### src/rtl/axistream_pkt_source.sv
// AXI-Stream packet source: takes a (length, seed) command and emits one packet
// of incrementing bytes, with TLAST/TKEEP on the final beat and full TREADY backpressure.
module axistream_pkt_source #(
  parameter int DATA_W = 32,
  parameter int LEN_W  = 16
) (
  input  logic                clk,
  input  logic                rst,
  input  logic                cmd_valid,
  output logic                cmd_ready,
  input  logic [LEN_W-1:0]    cmd_len,
  input  logic [7:0]          cmd_seed,
  output logic                m_tvalid,
  input  logic                m_tready,
  output logic [DATA_W-1:0]   m_tdata,
  output logic [DATA_W/8-1:0] m_tkeep,
  output logic                m_tlast,
  output logic                busy,
  output logic                pkt_done
);

  localparam int BYTES = DATA_W / 8;
  localparam logic [LEN_W-1:0] BYTES_L = LEN_W'(BYTES);

  typedef enum logic [1:0] {IDLE, SEND, DONE} state_t;

  state_t              state_q, state_d;
  logic [LEN_W-1:0]    rem_q, rem_d;
  logic [7:0]          byte_q, byte_d;
  logic                tvalid_q, tvalid_d;
  logic [DATA_W-1:0]   tdata_q, tdata_d;
  logic [BYTES-1:0]    tkeep_q, tkeep_d;
  logic                tlast_q, tlast_d;
  logic [LEN_W-1:0]    nxt_rem;
  logic [7:0]          nxt_byte;

  // rem is the byte count still owed including the beat being built
  function automatic logic [BYTES-1:0] beat_keep(input logic [LEN_W-1:0] rem);
    logic [BYTES-1:0] keep;
    keep = '0;
    for (int j = 0; j < BYTES; j++) keep[j] = (rem > LEN_W'(j));
    return keep;
  endfunction

  function automatic logic [DATA_W-1:0] beat_data(input logic [7:0] base,
                                                  input logic [LEN_W-1:0] rem);
    logic [DATA_W-1:0] data;
    data = '0;
    for (int j = 0; j < BYTES; j++)
      if (rem > LEN_W'(j)) data[8*j +: 8] = base + 8'(j);
    return data;
  endfunction

  always_comb begin
    state_d  = state_q;
    rem_d    = rem_q;
    byte_d   = byte_q;
    tvalid_d = tvalid_q;
    tdata_d  = tdata_q;
    tkeep_d  = tkeep_q;
    tlast_d  = tlast_q;
    nxt_rem  = rem_q - BYTES_L;
    nxt_byte = byte_q + 8'(BYTES);
    case (state_q)
      IDLE: begin
        if (cmd_valid) begin
          rem_d  = cmd_len;
          byte_d = cmd_seed;
          if (cmd_len == '0) begin
            state_d = DONE;
          end else begin
            state_d  = SEND;
            tvalid_d = 1'b1;
            tdata_d  = beat_data(cmd_seed, cmd_len);
            tkeep_d  = beat_keep(cmd_len);
            tlast_d  = (cmd_len <= BYTES_L);
          end
        end
      end
      SEND: begin
        if (tvalid_q && m_tready) begin
          if (tlast_q) begin
            state_d  = DONE;
            tvalid_d = 1'b0;
            tdata_d  = '0;
            tkeep_d  = '0;
            tlast_d  = 1'b0;
          end else begin
            // Next beat is staged here so it appears the cycle after the transfer
            rem_d   = nxt_rem;
            byte_d  = nxt_byte;
            tdata_d = beat_data(nxt_byte, nxt_rem);
            tkeep_d = beat_keep(nxt_rem);
            tlast_d = (nxt_rem <= BYTES_L);
          end
        end
      end
      DONE:    state_d = IDLE;
      default: state_d = IDLE;
    endcase
  end

  always_ff @(posedge clk) begin
    if (rst) begin
      state_q  <= IDLE;
      rem_q    <= '0;
      byte_q   <= '0;
      tvalid_q <= 1'b0;
      tdata_q  <= '0;
      tkeep_q  <= '0;
      tlast_q  <= 1'b0;
    end else begin
      state_q  <= state_d;
      rem_q    <= rem_d;
      byte_q   <= byte_d;
      tvalid_q <= tvalid_d;
      tdata_q  <= tdata_d;
      tkeep_q  <= tkeep_d;
      tlast_q  <= tlast_d;
    end
  end

  assign cmd_ready = (state_q == IDLE);
  assign busy      = (state_q == SEND);
  assign pkt_done  = (state_q == DONE);
  assign m_tvalid  = tvalid_q;
  assign m_tdata   = tdata_q;
  assign m_tkeep   = tkeep_q;
  assign m_tlast   = tlast_q;

endmodule

### config.mk
export PLATFORM = ihp-sg13g2
export DESIGN_NAME = axistream_pkt_source
export DESIGN_NICKNAME = d
export VERILOG_FILES = /design/src/rtl/axistream_pkt_source.sv
export SDC_FILE = /design/constraint.sdc
export NUM_CORES = 1
export LEC_CHECK = 0
export BUFFER_PORTS_ARGS = -buffer_cell sg13g2_buf_2
export CORE_MARGIN = 30
export CORE_UTILIZATION = 58
export CTS_BUF_LIST = sg13g2_buf_16
export DETAILED_ROUTE_END_ITERATION = 10
export PLACE_DENSITY = 0.8
export SLEW_MARGIN = 10
export SYNTH_ARGS = -nofsm -noshare
export SYNTH_HDL_FRONTEND = slang
export SYNTH_SLANG_ARGS = --single-unit
### constraint.sdc
create_clock -name clk -period 1.8 [get_ports clk]
set_clock_uncertainty 0.15 [all_clocks]
set_input_delay 0.27 -clock clk [delete_from_list [all_inputs] [get_ports clk]]
set_output_delay 0.27 -clock clk [all_outputs]
set_load 0.005 [all_outputs]
==> flow_summary.json, run 1 <==
{
  "min_period_over_period_pct": 90.3,
  "cts_tree": "done",
  "cp.arrival_ns": 1.56,
  "fp.coreArea_um2": 13000,
  "avgViaCountPerCell": 6.41,
  "endpoint_kind": "register",
  "fp.dieW_um": 175,
  "die-area_um2": 30700,
  "worst_hold_slack_ns": 0.0796,
  "antennaDiodeCount": 0,
  "leakage_nw": 273,
  "layout_setup_ws_ns": 0.175,
  "ant_nets": 0,
  "cts.htree.levels": 4,
  "antenna_found_initial": 0,
  "rsz0062_at_grt": "false",
  "cts_made_buffers": 17,
  "n_fill_cell": 619,
  "power_density_nw_per_um2": 501,
  "drt_pass1_iterations": 5,
  "finalCriticalPeriod_ns": 1.62,
  "initial_utilization_pct": 59.1,
  "yosys_warnings": 1,
  "postSynthCellCount": 532,
  "slew_violations": 0,
  "synth_commonest_cells": "a21oi_1, o21ai_1, dfrbpq_1, nor2_1, buf_1",
  "max-slew-margin-rel_pct": 86.9,
  "fin_tns_setup_ns": 0,
  "io_buffers": 68,
  "p_clk_share_pct": 38.9,
  "p_int_mw": 3.75,
  "hpwlAfterDp_um": 14100,
  "clk_pin_slew_ns": 0.02,
  "grt_pass1_vias": 4312,
  "tightest_slew_ns": 0.329,
  "status": "complete, but fails checks",
  "cts_setup_buffers": 0,
  "drv_fanout": 1,
  "cp-start-kind": "register",
  "grt_overflow": 0,
  "crit_type": "register to register",
  "gp_congestion": 0.538,
  "syn_area_per_cell_um2": 14.5,
  "max_freq_ghz": 0.615,
  "grt_max_degree": 17,
  "synth.most_common_cell": "a21oi_1",
  "cts_root_buf": "buf_16",
  "dp_slack_ns": 0.113,
  "row_count": 30,
  "fin_nets": 719,
  "insertion_delay_ns": 0.21,
  "synth-main-ff-cell": "dfrbpq_1",
  "cts_sinks": 64,
  "cp_max_fo": 8,
  "ios": 69,
  "hold_path_class": "primary input to register",
  "holdBufCountCts": 0,
  "drv_cap": 0,
  "first_iter_violations": 319,
  "yosys.area.top_type": "dfrbpq_1",
  "routed_wirelength_um": 18400,
  "clock_path_buffers": 2,
  "drive_gt1_share_pct": 15.2,
  "wire_per_inst_um": 26.7,
  "die_h_um": 175,
  "routed-via-count": 4416,
  "tapCellCount": 0,
  "violations": "max-fanout violations",
  "ys_top_cells_by_area": "dfrbpq_1, a21oi_1, o21ai_1",
  "p_seq_share_pct": 45.8,
  "grt_pass1_wl_um": 28700,
  "synth_top_area_share_pct": 40.8,
  "vdd_drop_max_v": 0.00716,
  "pwr-share-comb_pct": 15.3,
  "p_sw_mw": 1.04,
  "setup_viol": 0,
  "route.detailed.drc": 0,
  "cts_resized": 0,
  "ys_types": 34,
  "syn_area_um2": 7690,
  "grt_use_total_pct": 8.12,
  "cp.required_ns": 1.73,
  "yosysSeqAreaShare_pct": 40.8,
  "ys_ff_latch": 64,
  "syn2layout_area_growth_pct": 24.3,
  "switching_share_pct": 21.6,
  "finalHoldViolCount": 0
}
power groups by stage:
stage	logic, mW	registers, mW	clock network (mW)
after floorplan	0.486	2.17	0
after global routing	0.814	2.20	1.93
final	0.734	2.19	1.86
after CTS	0.727	2.19	1.88
after detailed placement	0.716	2.20	0
after global placement	0.701	2.20	0
logic make-up (layout without fill, tap and decap cells):
logic type	count (synthesis)	after routing	share of synthesized area [%]
AO/OA/AOI/OAI	190	190	24.1
XOR/XNOR	41	41	7.74
AND/OR/NAND/NOR	163	163	19.6
buffers and inverters	70	164	6.93
other	1	64	0.0943
multiplexers	3	3	0.707
flip-flops	64	64	40.8
layout make-up:
class	count	area, µm²	share of cell area (%)
Inverter	19	105	1.10
Clock buffer	17	771	8.06
Sequential cell	64	3140	32.8
Multi-Input combinational cell	397	4020	42.0
Timing Repair Buffer	128	1070	11.2
Tie cell	64	464	4.86
flip-flops by register name, indices dropped and copies added (netlist names):
name / count
m_tvalid: 1
m_tdata: 32
byte_q: 8
m_tkeep: 4
state_q: 2
m_tlast: 1
rem_q: 16
path summary, 6_finish.rpt:
check               from          end  cells past startpoint  slack [ns]
min                  rst   state_q[0]                      2        0.08
max           state_q[0]  m_tdata[13]                      7        0.18
min reg2reg  m_tdata[16]  m_tdata[16]                      2        0.18
max reg2reg   state_q[0]  m_tdata[13]                      7        0.18
critical path: stages, from the launching register on:
cell	delay (ns)
dfrbpq_1	0.22
nand2b_1	0.21
inv_2	0.17
nand2_2	0.19
a21oi_2	0.12
buf_1	0.20
a22oi_1	0.13
a21oi_1	0.10
metal layers:
metal | GRT usage (%) | part of all wire (%) | routed length (µm)
Metal2 | 20.0 | 49 | 8960
Metal3 | 13.0 | 45 | 8200
Metal4 | 0.216 | 6.6 | 1210
Metal5 | 0 | 0.18 | 33
cells in the final DEF (no fill, tap or decap), types with 2 or more instances in the layout:
master / count
nor4_1: 7
xnor2_1: 23
or4_1: 4
tiehi: 64
a21oi_1: 73
a22oi_1: 29
buf_16: 17
dfrbpq_1: 64
nor2b_1: 2
or2_1: 3
xor2_1: 18
nor2_1: 38
nand2_1: 27
buf_2: 70
o21ai_1: 71
nor4_2: 3
inv_1: 18
nand3_1: 15
a21oi_2: 7
mux2_1: 3
nor3_2: 3
nand2b_1: 10
a221oi_1: 4
and2_1: 11
nor3_1: 21
nand4_1: 8
buf_4: 2
or3_1: 5
buf_1: 56
a21o_1: 6
and4_1: 3
through the flow:
| step | area (µm²) | cells | total power, mW | utilization (%) |
|---|---|---|---|---|
| detailed placement | 8790 | 672 | 2.92 | 67.6 |
| CTS | 9570 | 689 | 4.80 | 73.5 |
| finish | 9570 | 689 | 4.79 | 73.5 |
| global route | 9570 | 689 | 4.95 | 73.5 |
| floorplan | 8150 | 595 | 2.66 | - |
| global placement | 8790 | 672 | 2.90 | 67.6 |
Power figures use the tool's default switching activity.
==> run 2: changes to the inputs <==
--- a/config.mk
+++ b/config.mk
@@ -6,12 +6,13 @@
 export NUM_CORES = 1
 export LEC_CHECK = 0
 export BUFFER_PORTS_ARGS = -buffer_cell sg13g2_buf_2
+export CORE_ASPECT_RATIO = 0.75
 export CORE_MARGIN = 30
 export CORE_UTILIZATION = 58
 export CTS_BUF_LIST = sg13g2_buf_16
 export DETAILED_ROUTE_END_ITERATION = 10
 export PLACE_DENSITY = 0.8
-export SLEW_MARGIN = 10
+export RECOVER_POWER = 25
 export SYNTH_ARGS = -nofsm -noshare
 export SYNTH_HDL_FRONTEND = slang
 export SYNTH_SLANG_ARGS = --single-unit
==> run 2 against run 1 <==
Net effect: the run still ends with max-fanout violations unresolved; setup slack worse by 0.010 ns; via count increased by 0.54%; combinational power is 2% higher; utilization barely moved; clock-buffer cell count did not move; global-route usage grew 0.32 points; register-to-register slack is essentially flat; final cell count is 0.58% higher; maximum frequency is 0.64% lower; sequential share of layout area is essentially flat; largest power group unchanged; highest routed layer unchanged.
==> flow_summary.json, run 2 (same netlist as run 1, synthesis figures left out) <==
{
  "status": "complete, but fails checks",
  "violations": "max-fanout violations",
  "min_period_over_period_pct": 90.8,
  "syn2layout_area_growth_pct": 24.5,
  "route.detailed.drc": 0,
  "fin_tns_setup_ns": 0,
  "largest_reg_flops": 32,
  "critPathMaxStageDelay_ns": 0.31,
  "finalHoldViolCount": 0,
  "setup_viol": 0,
  "cts_resized": 0,
  "die_h_um": 160,
  "io_buffers": 68,
  "holdBufCountCts": 0,
  "slew_violations": 0,
  "mostFrequentLayoutCells": "buf_1, a21oi_1, o21ai_1",
  "final_common_cell": "buf_1",
  "tightest_slew_ns": 0.409,
  "insertion_delay_ns": 0.21,
  "p_seq_share_pct": 45.6,
  "row_count": 26,
  "cp-start-kind": "register",
  "drt_pass1_iterations": 4,
  "max-slew-margin-rel_pct": 83.7,
  "vdd_drop_max_v": 0.00545,
  "first_iter_violations": 302,
  "max_freq_ghz": 0.612,
  "p_int_mw": 3.75,
  "cts_sinks": 64,
  "leakage_nw": 271,
  "gp_congestion": 0.526,
  "crit_type": "register to register",
  "die-area_um2": 30800,
  "avgViaCountPerCell": 6.41,
  "ios": 69,
  "fin_nets": 723,
  "n_fill_cell": 629,
  "rsz0062_at_grt": "false",
  "clock_path_buffers": 2,
  "cts_root_buf": "buf_16",
  "hpwlAfterDp_um": 15200,
  "antennaDiodeCount": 0,
  "fp.coreArea_um2": 13000,
  "cts_tree": "done",
  "drive_gt1_share_pct": 12.0,
  "grt_pass1_vias": 4450,
  "finalCriticalPeriod_ns": 1.64,
  "p_sw_mw": 1.05,
  "wire_per_inst_um": 27.6,
  "grt_use_total_pct": 8.44,
  "ant_nets": 0,
  "hold_path_class": "primary input to register",
  "worstPathCellList": "nor4_2 -> and4_1 -> a21oi_2 -> buf_1 -> a22oi_1 -> a21oi_1",
  "cp.required_ns": 1.73,
  "grt_max_degree": 17,
  "power_density_nw_per_um2": 501,
  "endpoint_kind": "register",
  "cp.arrival_ns": 1.57,
  "drv_cap": 0,
  "antenna_found_initial": 0,
  "grt_overflow": 0,
  "fp.dieW_um": 193,
  "cp_max_fo": 8,
  "cts_setup_buffers": 0,
  "routed-via-count": 4440,
  "tapCellCount": 0,
  "clk_pin_slew_ns": 0.02,
  "final_util_pct": 73.6,
  "drv_fanout": 1,
  "pwr-share-comb_pct": 15.6,
  "cp_slowest_cell": "nor4_2",
  "routed_wirelength_um": 19100,
  "grt_pass1_wl_um": 29600,
  "cts.htree.levels": 4,
  "switching_share_pct": 21.8,
  "multi_input_area_um2": 4020,
  "initial_utilization_pct": 59.1,
  "worst_hold_slack_ns": 0.132,
  "p_clk_share_pct": 38.8,
  "cts_made_buffers": 17,
  "regArea_um2": 3140
}
## run 2: cell types whose count changed in the layout (fill, tap and decap cells not counted), sizes merged
cell / delta
buf: +4
## run 2: final cells by class
| cell class | count | share of cell area [%] |
|---|---|---|
| Clock buffer | 17 | 8.05 |
| Inverter | 19 | 1.10 |
| Multi-Input combinational cell | 397 | 42.0 |
| Sequential cell | 64 | 32.7 |
| Tie cell | 64 | 4.85 |
| Timing Repair Buffer | 132 | 11.3 |
## run 2: stage by stage
stage | instances | total power, mW | setup slack (ns) | cell area (µm²)
2_1_floorplan | 595 | 2.66 | 0.432 | 8150
3_3_place_gp | 676 | 2.92 | 0.175 | 8850
3_5_place_dp | 676 | 2.94 | 0.113 | 8850
4_1_cts | 693 | 4.82 | 0.187 | 9630
5_1_grt | 693 | 4.97 | 0.0848 | 9580
6_report | 693 | 4.80 | 0.165 | 9580
## run 2: metal layers
layer	global-route usage, %	wire (µm)
Metal5	0	33
Metal4	0.609	1140
Metal3	14.0	8800
Metal2	19.7	9150
## run 2: path summary, 6_finish.rpt
kind | startpoint | to | slack, ns | cells after the start
max reg2reg | rem_q[9] | m_tdata[5] | 0.16 | 6
max | rem_q[9] | m_tdata[5] | 0.16 | 6
min reg2reg | state_q[1] | state_q[1] | 0.17 | 1
min | cmd_len[1] | rem_q[1] | 0.13 | 3
## run 2: power groups by stage
stage	combinational, mW	clock [mW]	sequential, mW
6_report	0.747	1.86	2.19
5_1_grt	0.828	1.94	2.20
4_1_cts	0.750	1.88	2.19
3_5_place_dp	0.740	0	2.20
3_3_place_gp	0.720	0	2.20
2_1_floorplan	0.486	0	2.17
## run 2: worst max-delay path, delay by kind of cell, from the launching register on
| kind | cells | cell delay, ns |
|---|---|---|
| and+or+nand+nor | 2 | 0.61 |
| AOI/OAI and AO/OA | 3 | 0.36 |
| DFF | 1 | 0.23 |
| buffers and inverters | 1 | 0.16 |
==> run 3: changes to the inputs <==
--- a/config.mk
+++ b/config.mk
@@ -6,7 +6,7 @@
 export NUM_CORES = 1
 export LEC_CHECK = 0
 export BUFFER_PORTS_ARGS = -buffer_cell sg13g2_buf_2
-export CORE_ASPECT_RATIO = 0.75
+export CORE_ASPECT_RATIO = 0.5
 export CORE_MARGIN = 30
 export CORE_UTILIZATION = 58
 export CTS_BUF_LIST = sg13g2_buf_16
==> run 3 against run 2 <==
Net effect: the flow still finishes with violations (max-fanout violations); global-route usage fell by 0.58 points; clock power is essentially flat; combinational power decreased by 1%; clock-buffer cell count unchanged; sequential power about the same; critical path depth up 1; flip-flop and latch count unchanged; worst hold slack got worse by 0.049 ns; maximum frequency is 3.7% higher; final cell count is 0.58% higher; first-iteration DRC count rose by 29%; largest power group unchanged; highest routed layer unchanged.
==> flow_summary.json, run 3 (same netlist as run 1, synthesis figures left out) <==
{
  "status": "complete, but fails checks",
  "violations": "max-fanout violations",
  "timing.rr.start": "rem_q[2]",
  "largest_reg_flops": 32,
  "gp_congestion": 0.517,
  "routed_wirelength_um": 18600,
  "clock_path_buffers": 2,
  "cts_root_buf": "buf_16",
  "cts_tree": "done",
  "reg2reg_slack_ns": 0.22,
  "wl_metal2_um": 9130,
  "avgViaCountPerCell": 6.33,
  "first_iter_violations": 389,
  "highest_layer": "Metal5",
  "dpl-instance-area_um2": 8850,
  "clk_pin_slew_ns": 0.02,
  "die_h_um": 141,
  "hpwlAfterDp_um": 14500,
  "endpoint_kind": "register",
  "mostFrequentLayoutCells": "buf_1, a21oi_1, o21ai_1",
  "wl_metal4_um": 1120,
  "rsz0062_at_grt": "false",
  "grt_use_total_pct": 7.86,
  "wire_per_inst_um": 26.7,
  "antennaDiodeCount": 0,
  "tapCellCount": 0,
  "fp.dieW_um": 223,
  "crit_type": "register to register",
  "cts_made_buffers": 17,
  "max_freq_ghz": 0.634,
  "routed-via-count": 4413,
  "drive_gt1_share_pct": 11.5,
  "fp.coreArea_um2": 12900,
  "ant_nets": 0,
  "cp-startpoint": "rem_q[2]",
  "ios": 69,
  "grt_pass1_vias": 4357,
  "power.total_mw": 4.78,
  "final_cells": 697,
  "wl_metal3_um": 8330,
  "io_buffers": 68,
  "fin_tns_setup_ns": 0,
  "cts_sinks": 64,
  "initial_utilization_pct": 59.7,
  "min_from": "rst",
  "holdBufCountCts": 0,
  "min_period_over_period_pct": 87.6,
  "antenna_found_initial": 0,
  "cts.htree.levels": 4,
  "cp-start-kind": "register",
  "power_density_nw_per_um2": 499,
  "syn2layout_area_growth_pct": 24.5,
  "route.detailed.drc": 0,
  "drt_pass1_iterations": 4,
  "grt_overflow": 0,
  "leakage_nw": 260,
  "cts_resized": 0,
  "grt_pass1_wl_um": 28500,
  "max-slew-margin-rel_pct": 89.0,
  "final_common_cell": "buf_1",
  "cp_max_fo": 8,
  "cts_setup_buffers": 0,
  "setup_viol": 0,
  "drv_fanout": 1,
  "dp_cells": 680,
  "die-area_um2": 31500,
  "tightest_slew_ns": 0.275,
  "cp.required_ns": 1.73,
  "cp.arrival_ns": 1.51,
  "vdd_drop_max_v": 0.00736,
  "insertion_delay_ns": 0.22,
  "finalInstanceArea_um2": 9580,
  "drv_cap": 0,
  "row_count": 21,
  "fin_nets": 727,
  "finalHoldViolCount": 0,
  "grt_max_degree": 17,
  "finalCriticalPeriod_ns": 1.58,
  "slew_violations": 0,
  "hold_path_class": "primary input to register",
  "final_util_pct": 74.4
}
==> run 3: changes by cell type in the layout (fill, tap and decap cells not counted) <==
cell / before / now
buf_1: 82 / 89
buf_2: 47 / 45
buf_4: 1 / 2
buf_8: 2 / 0
==> run 3: where the power goes <==
| group | switching, mW | total, mW | internal (mW) |
|---|---|---|---|
| Sequential | 0.0787 | 2.19 | 2.11 |
| Combinational | 0.459 | 0.737 | 0.277 |
| Clock | 0.495 | 1.85 | 1.36 |
==> run 3: path summary, 6_finish.rpt <==
path | to | cells after the start
max | m_tdata[9] | 7
min | rem_q[5] | 2
max reg2reg | m_tdata[9] | 7
min reg2reg | m_tdata[26] | 2
==> run 3: area by class of cell <==
type,count,area (µm²)
clock buffer,17,771
fill,625,3300
inverter,19,105
multi-input combinational,397,4020
sequential,64,3140
tie,64,464
timing repair buffer,136,1080
==> run 3: metrics by stage <==
step	hold WS [ns]	setup WS, ns
5_1_grt	0.0741	0.181
3_5_place_dp	0.172	0.123
6_report	0.0827	0.223
4_1_cts	0.0651	0.247
2_1_floorplan	0.141	0.432
3_3_place_gp	0.160	0.204
==> run 3: routing by layer <==
layer | vias up | global-route usage (%)
Metal5 | - | 0
Metal4 | 10 | 0.140
Metal3 | 211 | 12.9
Metal2 | 1999 | 19.1
Metal1 | 2193 | -
==> run 3: critical path, cell delays in order (launching register included) <==
cell,delay (ns)
dfrbpq_1,0.22
buf_1,0.17
or3_1,0.14
and4_1,0.24
a21oi_2,0.10
buf_1,0.18
a22oi_1,0.16
a21oi_1,0.11
